File: config.mk
export PLATFORM = ihp-sg13g2
export DESIGN_NAME = core_run_ctrl
export DESIGN_NICKNAME = d
export VERILOG_FILES = /design/src/rtl/core_run_ctrl.sv
export SDC_FILE = /design/constraint.sdc
export NUM_CORES = 1
export LEC_CHECK = 0
export BUFFER_PORTS_ARGS = -buffer_cell sg13g2_buf_4
export CELL_PAD_IN_SITES_DETAIL_PLACEMENT = 0
export CELL_PAD_IN_SITES_GLOBAL_PLACEMENT = 1
export CORE_MARGIN = 22
export CORE_UTILIZATION = 25
export DETAILED_ROUTE_END_ITERATION = 8
export PLACE_DENSITY = 0.61
export REMOVE_ABC_BUFFERS = 1
export SYNTH_ARGS = -nofsm -noshare
export SYNTH_HDL_FRONTEND = slang
export SYNTH_SLANG_ARGS = --single-unit
File: constraint.sdc
create_clock -name clk -period 8.6 [get_ports clk]
set_input_delay 1.72 -clock clk [delete_from_list [all_inputs] [get_ports clk]]
set_output_delay 1.72 -clock clk [all_outputs]
set_load 0.01 [all_outputs]
File: src/rtl/core_run_ctrl.sv
// Run/debug sequencer for the single-cycle RISC core: holds it in reset, streams a program
// into instruction memory, then gates its clock enable for run, halt and single-step.
module core_run_ctrl #(
    parameter int unsigned IMEM_DEPTH = 64,
    parameter int unsigned AW         = 6,
    parameter int unsigned RST_HOLD   = 4,
    parameter int unsigned CNT_W      = 32
) (
    input  logic             clk,
    input  logic             rst,
    input  logic             cmd_load,
    input  logic             cmd_run,
    input  logic             cmd_halt,
    input  logic             cmd_step,
    input  logic             cmd_reset,
    input  logic             ld_valid,
    input  logic [31:0]      ld_data,
    input  logic             ld_last,
    output logic             ld_ready,
    input  logic [31:0]      instr_in,
    input  logic [31:0]      pc_in,
    output logic             core_rst,
    output logic             core_en,
    output logic             imem_we,
    output logic [AW-1:0]    imem_addr,
    output logic [31:0]      imem_wdata,
    output logic [2:0]       state_o,
    output logic [31:0]      halt_pc,
    output logic             load_ovf,
    output logic [CNT_W-1:0] cycle_cnt,
    output logic [CNT_W-1:0] retired_cnt
);

    localparam logic [31:0]       Ebreak   = 32'h00100073;
    localparam int unsigned       HoldW    = $clog2(RST_HOLD) + 1;
    localparam logic [HoldW-1:0]  HoldLast = HoldW'(RST_HOLD - 1);
    localparam logic [AW-1:0]     LastAddr = AW'(IMEM_DEPTH - 1);

    typedef enum logic [2:0] {
        StResetHold = 3'd0,
        StIdle      = 3'd1,
        StLoad      = 3'd2,
        StRun       = 3'd3,
        StStep      = 3'd4,
        StHalted    = 3'd5
    } state_e;

    state_e             state_q, state_d;
    logic [HoldW-1:0]   hold_q, hold_d;
    logic [AW-1:0]      ptr_q, ptr_d;
    logic               we_q, we_d;
    logic [AW-1:0]      addr_q, addr_d;
    logic [31:0]        wdata_q, wdata_d;
    logic [31:0]        halt_pc_q, halt_pc_d;
    logic               ovf_q, ovf_d;
    logic [CNT_W-1:0]   cyc_q, cyc_d;
    logic [CNT_W-1:0]   ret_q, ret_d;
    logic               pend_q, pend_d;
    logic               core_rst_q, ld_ready_q;

    logic is_ebreak, running, accept;

    assign is_ebreak = (instr_in == Ebreak);
    assign running   = (state_q == StRun) || (state_q == StStep);
    assign accept    = (state_q == StLoad) && ld_ready_q && ld_valid;
    assign core_en   = running && !is_ebreak;

    always_comb begin
        state_d   = state_q;
        hold_d    = hold_q;
        ptr_d     = ptr_q;
        we_d      = 1'b0;
        addr_d    = addr_q;
        wdata_d   = wdata_q;
        halt_pc_d = halt_pc_q;
        ovf_d     = ovf_q;
        cyc_d     = cyc_q;
        ret_d     = ret_q;
        pend_d    = 1'b0;

        // A cmd_halt/step halt captures the PC the core shows one cycle later.
        if (pend_q) begin
            halt_pc_d = pc_in;
        end

        if (running) begin
            cyc_d = cyc_q + 1'b1;
            if (core_en) begin
                ret_d = ret_q + 1'b1;
            end
        end

        if (accept) begin
            we_d    = 1'b1;
            addr_d  = ptr_q;
            wdata_d = ld_data;
            if (ptr_q != LastAddr) begin
                ptr_d = ptr_q + 1'b1;
            end
        end

        unique case (state_q)
            StResetHold: begin
                if (hold_q == HoldLast) begin
                    state_d = StIdle;
                end else begin
                    hold_d = hold_q + 1'b1;
                end
            end
            StIdle, StHalted: begin
                if (cmd_reset)     state_d = StResetHold;
                else if (cmd_step) state_d = StStep;
                else if (cmd_run)  state_d = StRun;
                else if (cmd_load) state_d = StLoad;
            end
            StLoad: begin
                if (cmd_reset) begin
                    state_d = StResetHold;
                end else if (accept) begin
                    if (ld_last) begin
                        state_d = StIdle;
                    end else if (ptr_q == LastAddr) begin
                        ovf_d   = 1'b1;
                        state_d = StIdle;
                    end
                end
            end
            StRun: begin
                if (cmd_reset) begin
                    state_d = StResetHold;
                end else if (is_ebreak) begin
                    state_d   = StHalted;
                    halt_pc_d = pc_in;
                end else if (cmd_halt) begin
                    state_d = StHalted;
                    pend_d  = 1'b1;
                end
            end
            StStep: begin
                if (cmd_reset) begin
                    state_d = StResetHold;
                end else begin
                    state_d = StHalted;
                    if (is_ebreak) halt_pc_d = pc_in;
                    else           pend_d    = 1'b1;
                end
            end
            default: state_d = StResetHold;
        endcase

        if (state_d == StResetHold && state_q != StResetHold) begin
            hold_d = '0;
        end
        if (state_d == StLoad && state_q != StLoad) begin
            ptr_d  = '0;
            addr_d = '0;
            ovf_d  = 1'b0;
            cyc_d  = '0;
            ret_d  = '0;
        end
    end

    always_ff @(posedge clk or posedge rst) begin
        if (rst) begin
            state_q    <= StResetHold;
            hold_q     <= '0;
            ptr_q      <= '0;
            we_q       <= 1'b0;
            addr_q     <= '0;
            wdata_q    <= '0;
            halt_pc_q  <= '0;
            ovf_q      <= 1'b0;
            cyc_q      <= '0;
            ret_q      <= '0;
            pend_q     <= 1'b0;
            core_rst_q <= 1'b1;
            ld_ready_q <= 1'b0;
        end else begin
            state_q    <= state_d;
            hold_q     <= hold_d;
            ptr_q      <= ptr_d;
            we_q       <= we_d;
            addr_q     <= addr_d;
            wdata_q    <= wdata_d;
            halt_pc_q  <= halt_pc_d;
            ovf_q      <= ovf_d;
            cyc_q      <= cyc_d;
            ret_q      <= ret_d;
            pend_q     <= pend_d;
            core_rst_q <= (state_d == StResetHold) || (state_d == StIdle) || (state_d == StLoad);
            ld_ready_q <= (state_d == StLoad);
        end
    end

    assign state_o     = state_q;
    assign core_rst    = core_rst_q;
    assign ld_ready    = ld_ready_q;
    assign imem_we     = we_q;
    assign imem_addr   = addr_q;
    assign imem_wdata  = wdata_q;
    assign halt_pc     = halt_pc_q;
    assign load_ovf    = ovf_q;
    assign cycle_cnt   = cyc_q;
    assign retired_cnt = ret_q;

endmodule

==> results of run 1 <==
## power by group
group          internal [uW]  total [uW]  switching [uW]
Sequential              1260        1390             127
Clock                    554         814             258
Combinational            336         562             225
Total                   2150        2760             610
## through the flow
| step | area (um^2) | utilization [%] | cells |
|---|---|---|---|
| after global placement | 16290 | 32.51 | 905 |
| after floorplan | 12260 | - | 596 |
| after detailed placement | 16290 | 32.51 | 905 |
| after CTS | 17840 | 35.62 | 963 |
| after global routing | 17840 | 35.62 | 963 |
| final | 17840 | 35.62 | 963 |
## logic make-up (layout without fill, tap and decap cells)
family / after synthesis / in the layout
multiplexers: 65 / 65
flip-flops: 151 / 151
AO/OA/AOI/OAI: 42 / 42
XOR/XNOR: 61 / 61
AND/OR/NAND/NOR: 252 / 252
buffers and inverters: 64 / 392
## routing by layer
| layer | track usage, % | vias up | part of all wire [%] |
|---|---|---|---|
| Metal3 | 10.28 | 30 | 49 |
| Metal2 | 13.16 | 2546 | 50 |
| Metal4 | 0 | 0 | 0.76 |
| Metal1 | - | 2941 | - |
| Metal5 | 0 | - | 0 |
## synthesized netlist by cell type, drive strengths merged
master	n
xor2	14
or4	4
or3	2
nand3b	4
a21oi	18
buf	39
nand2	37
nor4	26
a21o	1
mux2	65
dfrbpq	151
nor2b	12
a221oi	2
nor2	84
or2	3
a22oi	4
nand4	18
and2	6
nand2b	6
inv	25
xnor2	47
and4	5
nand3	14
o21ai	17
nor3	27
and3	4
## layout make-up
cell class | instances | area (um^2) | area share (%)
flip-flops and latches | 151 | 7397 | 41.46
repair buffers | 309 | 4028 | 22.57
inverters | 25 | 136.1 | 0.7627
clock buffers | 49 | 1504 | 8.430
multi-input cells | 420 | 4728 | 26.50
clock inverters | 9 | 48.99 | 0.2746
## registers in the layout, summed over array words and instances, names as in the netlist, 3 cells and up
| register | cells |
|---|---|
| imem_wdata | 32 |
| halt_pc | 32 |
| imem_addr | 6 |
| cycle_cnt | 32 |
| retired_cnt | 32 |
| ptr_q | 6 |
| state_o | 3 |
| hold_q | 3 |
## tightest hold or removal path: stages (launching register included)
cell and delay [ps]:
dfrbpq_1 160, inv_1 40, a21oi_1 30
## how the worst min path moves through the flow
stage | start | end | slack, ps | cells after the start
2_1_floorplan | hold_q[2] | hold_q[2] | 250 | 2
5_1_grt | hold_q[2] | hold_q[2] | 290 | 2
3_3_place_gp | hold_q[2] | hold_q[2] | 260 | 2
4_1_cts | hold_q[2] | hold_q[2] | 270 | 2
6_report | hold_q[2] | hold_q[2] | 270 | 2
3_5_place_dp | hold_q[2] | hold_q[2] | 260 | 2
==> results_dict.tcl, run 1 <==
set metrics [dict create \
    synth_compound_area_share_pct 3.179 \
    synthSimpleGateAreaFrac_pct 17.85 \
    p_per_area_nw_per_um2 154.9 \
    clk_pin_slew_worst_paths_ps 30 \
    cpMostUsedCell "buf_4" \
    ys_warn_count 1 \
    io_pins 247 \
    syn-cell-area_um2 12670 \
    pre_cts_slack_ps 4014 \
    route.antenna.remaining_nets 0 \
    regToRegStartpoint "state_o[0]" \
    drv_cap 0 \
    critPathLaunchType "primary input" \
    clockRootBuffer "buf_8" \
    ys_types 31 \
    crit_type "primary input to output pin" \
    netlist_top_cells_area "dfrbpq_1 58%, mux2_1 9.3%, xnor2_1 5.4%, nor2_1 4.8%, nand2_1 2.1%" \
    fin_crit_sh_pct 52.37 \
    path_max_fanout 6 \
    dr.first_iter.drc_count 137 \
    syn_area_per_cell_um2 19.95 \
    cp-end-kind "output pin" \
    path_cells "buf_4 > nor4_1 > nand4_1 > nor4_2 > nor2_1 > buf_4" \
    nets 1061 \
    ys_seq_area_share_pct 58.40 \
    cts_tree "built" \
    syn_inst 635 \
    whs_ps 267.9 \
    wl_per_cell_um 32.86 \
    dr.pass1.iters 4 \
    yosys.area.top_type_share_pct 58.40 \
    relSlewSlack_pct 78.39 \
    status "complete, but fails checks" \
    crit_end "core_en" \
    hold_viol_final 0 \
    grt_usage_pct 5.795 \
    place.gp.congestion 0.5991 \
    power_uw 2764 \
    fin_crit_ps 4504 \
    hold_class "flip-flop to flip-flop" \
    ctsHoldBuffers 0 \
    htree_levels 5 \
    layout_common_cells "246 x buf_4, 151 x dfrbpq_1, 84 x nor2_1" \
    yosysTopAreaCell "dfrbpq_1" \
    num_rows 59 \
    drt-total-wl_mm 31.64 \
    grt_pass1_wl_mm 47.35 \
    post-dp-hpwl_mm 25.00 \
    die_area_um2 72410 \
    area.growth.synth_to_final_pct 40.87 \
    synthMuxAreaShare_pct 9.311 \
    vias 5517 \
    peakVddDrop_mv 1.523 \
    max_stage_delay_ps 390 \
    slowest_stage "nor4_2" \
    die_y_um 269.1 \
    synth_xor_area_share_pct 6.990 \
    cts_resized 0 \
    antenna_found_initial 0 \
    r2r_end "retired_cnt[12]" \
    critPathBufInv 2 \
    metal2Wirelength_mm 15.80 \
    fin_worst_skew_ps 6.993 \
    fillers 3134 \
    violations "max-fanout violations" \
    leakage_uw 2.158 \
    cp.depth 6 \
    diodes 0 \
    layout_commonest_cell "buf_4" \
    synth_comb_area_leader "simple AND/OR/NAND/NOR gates" \
    numCtsBuffers 49 \
    finalSetupViolations 0 \
    worst_pin_slew_ps 541.8 \
    grt_setup_unrepaired "false" \
    slew_viol_final 0 \
    clock.fmax_ghz 0.2220 \
    portBuffers 246 \
    gr-total-overflow 0 \
    core_um2 50100 \
    final.setup.tns_ps 0 \
    clock_sinks 151 \
    drv_fanout 1 \
    rrSetupSlack_ps 6300 \
    critPathLaunch "instr_in[25]" \
    dr_wl_metal3_mm 15.60 \
    clockBufferDepth 3 \
    dieWidth_um 269.1 \
    clk_latency_ps 370 \
    grt_max_degree 17 \
    synth_seq_cells 151 \
    grt_pass1_vias 6113 \
    viasPerCell 5.729 \
    initial_core_util_pct 25.28 \
    crit_family "simple AND/OR/NAND/NOR gates" \
    setup_ws_ps 4096 \
    postCtsSetupBuffers 0 \
    n_tap_cell 0 \
    required_ps 6880 \
    worst_ep_arrival_time_ps 2780 \
    worstRegToRegCells 10 \
    route.detailed.drc 0 \
    drive_gt1_share_pct 30.94 \
    routed-wl-metal4_um 241 \
]
Note: power is estimated with default switching activity, not from simulation.
==> run 2: changes to the inputs <==
--- a/config.mk
+++ b/config.mk
@@ -11,7 +11,7 @@
 export CORE_MARGIN = 22
 export CORE_UTILIZATION = 25
 export DETAILED_ROUTE_END_ITERATION = 8
-export PLACE_DENSITY = 0.61
+export PLACE_DENSITY = 0.63
 export REMOVE_ABC_BUFFERS = 1
 export SYNTH_ARGS = -nofsm -noshare
 export SYNTH_HDL_FRONTEND = slang
==> constraint.sdc (replaced) <==
create_clock -name clk -period 3.9 [get_ports clk]
set_input_delay 0.78 -clock clk [delete_from_list [all_inputs] [get_ports clk]]
set_output_delay 0.78 -clock clk [all_outputs]
set_load 0.01 [all_outputs]
==> run 2 against run 1 <==
  * Cell area is essentially flat
  * The flow still finishes with violations (max-fanout violations)
  * Clock power grew 120%
  * Register-to-register slack lost 4500 ps
  * Non-clock buffer count shrank 1
  * First-iteration DRC count grew 14%
  * Largest cell class unchanged
  * Hold slack gained 2.1 ps
  * Clock-buffer cell count is the same
  * Highest routed layer unchanged
  * Sequential power grew 120%
  * Critical endpoint unchanged
  * Clock skew grew 3.0 ps
  * Global-route usage shrank 0.053 points
  * Routed wire length shrank 1.1%
==> results_dict.tcl, run 2 (synthesis results as in run 1) <==
set metrics [dict create \
    status "complete, but fails checks" \
    violations "max-fanout violations" \
    dieWidth_um 269.1 \
    cpMostUsedCell "buf_4" \
    clock_sinks 151 \
    routed-wl-metal4_um 118 \
    htree_levels 5 \
    layout_commonest_cell "buf_4" \
    layout.cells.non_filler 962 \
    dr_wl_metal3_mm 15.52 \
    dr.pass1.iters 4 \
    nets 1060 \
    layout_common_cells "246 x buf_4, 151 x dfrbpq_1, 84 x nor2_1" \
    area.growth.synth_to_final_pct 40.83 \
    netSwitchingPower_uw 1342 \
    clockBufferDepth 3 \
    min_from "hold_q[2]" \
    dpl.cell_count 904 \
    register_area_um2 7397 \
    fin_crit_ps 2686 \
    whs_path_depth 2 \
    worst_ep_arrival_time_ps 1910 \
    viasPerCell 5.629 \
    cp-end-kind "output pin" \
    core_um2 50100 \
    fin_crit_sh_pct 68.88 \
    hold_class "flip-flop to flip-flop" \
    die_area_um2 72410 \
    drive_gt1_share_pct 31.08 \
    gr-total-overflow 0 \
    grt_max_degree 17 \
    fin_worst_skew_ps 10.02 \
    peakVddDrop_mv 4.696 \
    postLayoutCellArea_um2 17840 \
    rrSetupSlack_ps 1780 \
    die_y_um 269.1 \
    initial_core_util_pct 25.28 \
    switching_share_pct 22.03 \
    path_max_fanout 8 \
    cts_resized 0 \
    grt_usage_pct 5.742 \
    r2r_end "cycle_cnt[30]" \
    ctsHoldBuffers 0 \
    metal2Wirelength_mm 15.65 \
    slew_viol_final 0 \
    antenna_found_initial 0 \
    clockRootBuffer "buf_8" \
    finalSetupViolations 0 \
    pwr-share-comb_pct 20.3 \
    power_uw 6090 \
    clk_latency_ps 370 \
    fin_util_pct 35.60 \
    n_tap_cell 0 \
    grt_pass1_wl_mm 46.64 \
    p_per_area_nw_per_um2 341.4 \
    leakage_uw 2.151 \
    clock.fmax_ghz 0.3723 \
    worstRegToRegCells 9 \
    regToRegStartpoint "state_o[1]" \
    grt_setup_unrepaired "false" \
    path_cells "buf_4 > nor4_1 > nand4_1 > nor4_2 > buf_2 > nor2_1 > buf_4" \
    p_seq_share_pct 50.4 \
    p_clk_share_pct 29.3 \
    critPathLaunchType "primary input" \
    required_ps 3120 \
    max_stage_delay_ps 330 \
    wl_per_cell_um 32.52 \
    slowest_stage "nor4_2" \
    grt_pass1_vias 6091 \
    crit_type "primary input to output pin" \
    diodes 0 \
    placed_cell_area_um2 16280 \
    vias 5415 \
    portBuffers 246 \
    drt-total-wl_mm 31.29 \
    relSlewSlack_pct 76.59 \
    place.gp.congestion 0.5940 \
    numCtsBuffers 49 \
    postCtsSetupBuffers 0 \
    multi_input_comb_area_um2 4728 \
    intPower_uw 4746 \
    hold_viol_final 0 \
    route.detailed.drc 0 \
    cts_tree "built" \
    whs_ps 269.9 \
    drv_fanout 1 \
    io_pins 247 \
    clk_pin_slew_worst_paths_ps 30 \
    worst_pin_slew_ps 587.1 \
    fillers 3172 \
    num_rows 59 \
    dr.first_iter.drc_count 156 \
    min_to "hold_q[2]" \
    post-dp-hpwl_mm 24.78 \
    route.antenna.remaining_nets 0 \
    drv_cap 0 \
]
[run 2: cell count changes in the layout (fill, tap and decap cells not counted)]
cell / delta
buf_1: -2
buf_2: +1
[run 2: routing by layer]
layer	track usage (%)	up-vias	part of all wire (%)
Metal5	0	-	0
Metal4	0	0	0.38
Metal3	10.35	32	50
Metal1	-	2933	-
Metal2	12.83	2450	50
[run 2: worst max-delay path, delay by kind of cell]
kind                   cells  cell delay (ps)
and+or+nand+nor            4              760
buffers and inverters      3              370
[run 2: power by group through the flow]
stage	registers (uW)	clock network, uW	logic [uW]
floorplan	3120	0	408
global placement	3090	0	1260
detailed placement	3090	0	1270
CTS	3080	1830	1270
global route	3130	1900	1350
finish	3070	1780	1240
[run 2: metrics by stage]
stage                     TNS (ps)  setup WS, ps
after floorplan             -81.05        -40.52
after global placement           0          1132
after detailed placement         0          1043
after CTS                        0          1136
after global routing             0          1034
final                            0          1214
[run 2: final cells by class]
type | instances | area share (%)
Inverter | 25 | 0.7629
Sequential cell | 151 | 41.47
Multi-Input combinational cell | 420 | 26.51
Clock buffer | 49 | 8.433
Timing Repair Buffer | 308 | 22.55
Clock inverter | 9 | 0.2746
[run 2: worst max path at each step]
| stage | start | to | slack [ps] | cells after the start |
|---|---|---|---|---|
| floorplan | instr_in[1] | ptr_q[0] | -40 | 6 |
| global placement | instr_in[25] | cycle_cnt[1] | 1130 | 10 |
| detailed placement | instr_in[25] | cycle_cnt[5] | 1040 | 10 |
| CTS | instr_in[25] | core_en | 1140 | 7 |
| global route | instr_in[25] | core_en | 1030 | 7 |
| finish | instr_in[25] | core_en | 1210 | 7 |
==> run 3: changes to the inputs <==
--- a/config.mk
+++ b/config.mk
@@ -11,7 +11,7 @@
 export CORE_MARGIN = 22
 export CORE_UTILIZATION = 25
 export DETAILED_ROUTE_END_ITERATION = 8
-export PLACE_DENSITY = 0.63
+export PLACE_DENSITY = 0.61
 export REMOVE_ABC_BUFFERS = 1
 export SYNTH_ARGS = -nofsm -noshare
 export SYNTH_HDL_FRONTEND = slang
==> constraint.sdc (replaced) <==
create_clock -name clk -period 2.5 [get_ports clk]
set_input_delay 0.5 -clock clk [delete_from_list [all_inputs] [get_ports clk]]
set_output_delay 0.5 -clock clk [all_outputs]
set_load 0.01 [all_outputs]
==> run 3 against run 2 <==
  * The flow still finishes with violations (max-fanout violations)
  * Routed wire length is 0.50% lower
  * Clock-buffer cell count stayed put
  * Setup slack lost 850 ps
  * Non-clock buffer count grew 5
  * Largest cell class unchanged
  * Highest routed layer unchanged
==> results_dict.tcl, run 3 (synthesis results as in run 1) <==
set metrics [dict create \
    status "complete, but fails checks" \
    violations "max-fanout violations" \
    relSlewSlack_pct 80.36 \
    drive_gt1_share_pct 31.85 \
    hold_class "flip-flop to flip-flop" \
    core_um2 50100 \
    grt_pass1_vias 6053 \
    slowest_stage "nor4_2" \
    fin_worst_skew_ps 4.741 \
    diodes 0 \
    setup_ws_ps 368.0 \
    critPathLaunchType "primary input" \
    dr.first_iter.drc_count 169 \
    numCtsBuffers 49 \
    drt-total-wl_mm 31.13 \
    layout.cells.non_filler 967 \
    postCtsSetupBuffers 0 \
    ctsHoldBuffers 0 \
    clock.fmax_ghz 0.4690 \
    path_max_fanout 8 \
    multi_input_comb_area_um2 4728 \
    io_pins 247 \
    drv_cap 0 \
    hold_viol_final 0 \
    critPathBufInv 3 \
    clock_sinks 151 \
    crit_family "simple AND/OR/NAND/NOR gates" \
    fin_crit_ps 2132 \
    postLayoutCellArea_um2 17900 \
    cts_resized 0 \
    layout_commonest_cell "buf_4" \
    post-dp-hpwl_mm 24.92 \
    place.gp.congestion 0.5999 \
    dr_wl_metal3_mm 15.20 \
    path_cells "buf_4 > nor4_1 > nand4_1 > nor4_2 > buf_2 > nor2_1 > buf_4" \
    gr-total-overflow 0 \
    num_rows 59 \
    initial_core_util_pct 25.28 \
    max_stage_delay_ps 310 \
    dpl.cell_count 909 \
    placed_cell_area_um2 16350 \
    worst_ep_arrival_time_ps 1630 \
    fillers 3159 \
    grt_max_degree 17 \
    clk_pin_slew_worst_paths_ps 30 \
    viasPerCell 5.649 \
    worst_pin_slew_ps 492.4 \
    drv_fanout 1 \
    area.growth.synth_to_final_pct 41.33 \
    layout_common_cells "248 x buf_4, 151 x dfrbpq_1, 84 x nor2_1" \
    vias 5463 \
    clockBufferDepth 3 \
    cpMostUsedCell "buf_4" \
    p_per_area_nw_per_um2 529.0 \
    antenna_found_initial 0 \
    clk_latency_ps 370 \
    portBuffers 246 \
    register_area_um2 7397 \
    die_y_um 269.1 \
    leakage_uw 2.151 \
    grt_usage_pct 5.679 \
    dieWidth_um 269.1 \
    route.antenna.remaining_nets 0 \
    n_tap_cell 0 \
    route.detailed.drc 0 \
    wl_per_cell_um 32.19 \
    grt_setup_unrepaired "false" \
    dr.pass1.iters 4 \
    pre_cts_slack_ps 256.6 \
    routed-wl-metal4_um 249 \
    cp-end-kind "output pin" \
    clockRootBuffer "buf_8" \
    die_area_um2 72410 \
    nets 1065 \
    peakVddDrop_mv 4.326 \
    cts_tree "built" \
    metal2Wirelength_mm 15.68 \
    grt_pass1_wl_mm 46.05 \
    fin_crit_sh_pct 85.28 \
    finalSetupViolations 0 \
    htree_levels 5 \
    crit_type "primary input to output pin" \
    required_ps 2000 \
    slew_viol_final 0 \
]
==> run 3: where the power goes <==
| part | total (uW) | internal (uW) | switching [uW] |
|---|---|---|---|
| clock | 2750 | 1910 | 838 |
| combinational | 1930 | 1160 | 766 |
| sequential | 4790 | 4340 | 452 |
| total | 9470 | 7410 | 2060 |
==> run 3: path summary, 6_finish.rpt <==
check | from | to | slack (ps) | cells after the start
min reg2reg | hold_q[2] | hold_q[2] | 270 | 2
min in group asynchronous | rst | imem_wdata[12] | 410 | 2
max | instr_in[25] | core_en | 370 | 7
max in group asynchronous | rst | retired_cnt[15] | 1350 | 5
min | hold_q[2] | hold_q[2] | 270 | 2
max reg2reg | retired_cnt[1] | retired_cnt[30] | 560 | 6
==> run 3: routing by layer <==
metal,GRT usage [%],share of wire [%]
Metal5,0,0
Metal4,0.02990,0.80
Metal3,9.959,49
Metal2,13.01,50
==> run 3: cell type report <==
class | count | share of cell area, %
clock buffer | 49 | 8.403
clock inverter | 9 | 0.2737
inverter | 25 | 0.7602
multi-input combinational | 420 | 26.41
sequential | 151 | 41.32
timing repair buffer | 313 | 22.83
==> run 3: per-stage QoR <==
stage	power (uW)	hold WS [ps]	util, %	setup TNS [ps]
after floorplan	5498	248.2	-	-240010
after global placement	6807	266.2	32.63	0
after detailed placement	6813	262.1	32.63	0
after CTS	9612	263.9	35.73	0
after global routing	9922	269.3	35.73	0
final	9469	274.8	35.73	0
==> run 3: worst reg2reg max path, delay by kind of cell, from the launching register on <==
family | cells | stage delay, ps
compound gates | 2 | 260
simple gates | 4 | 1330
flops | 1 | 230
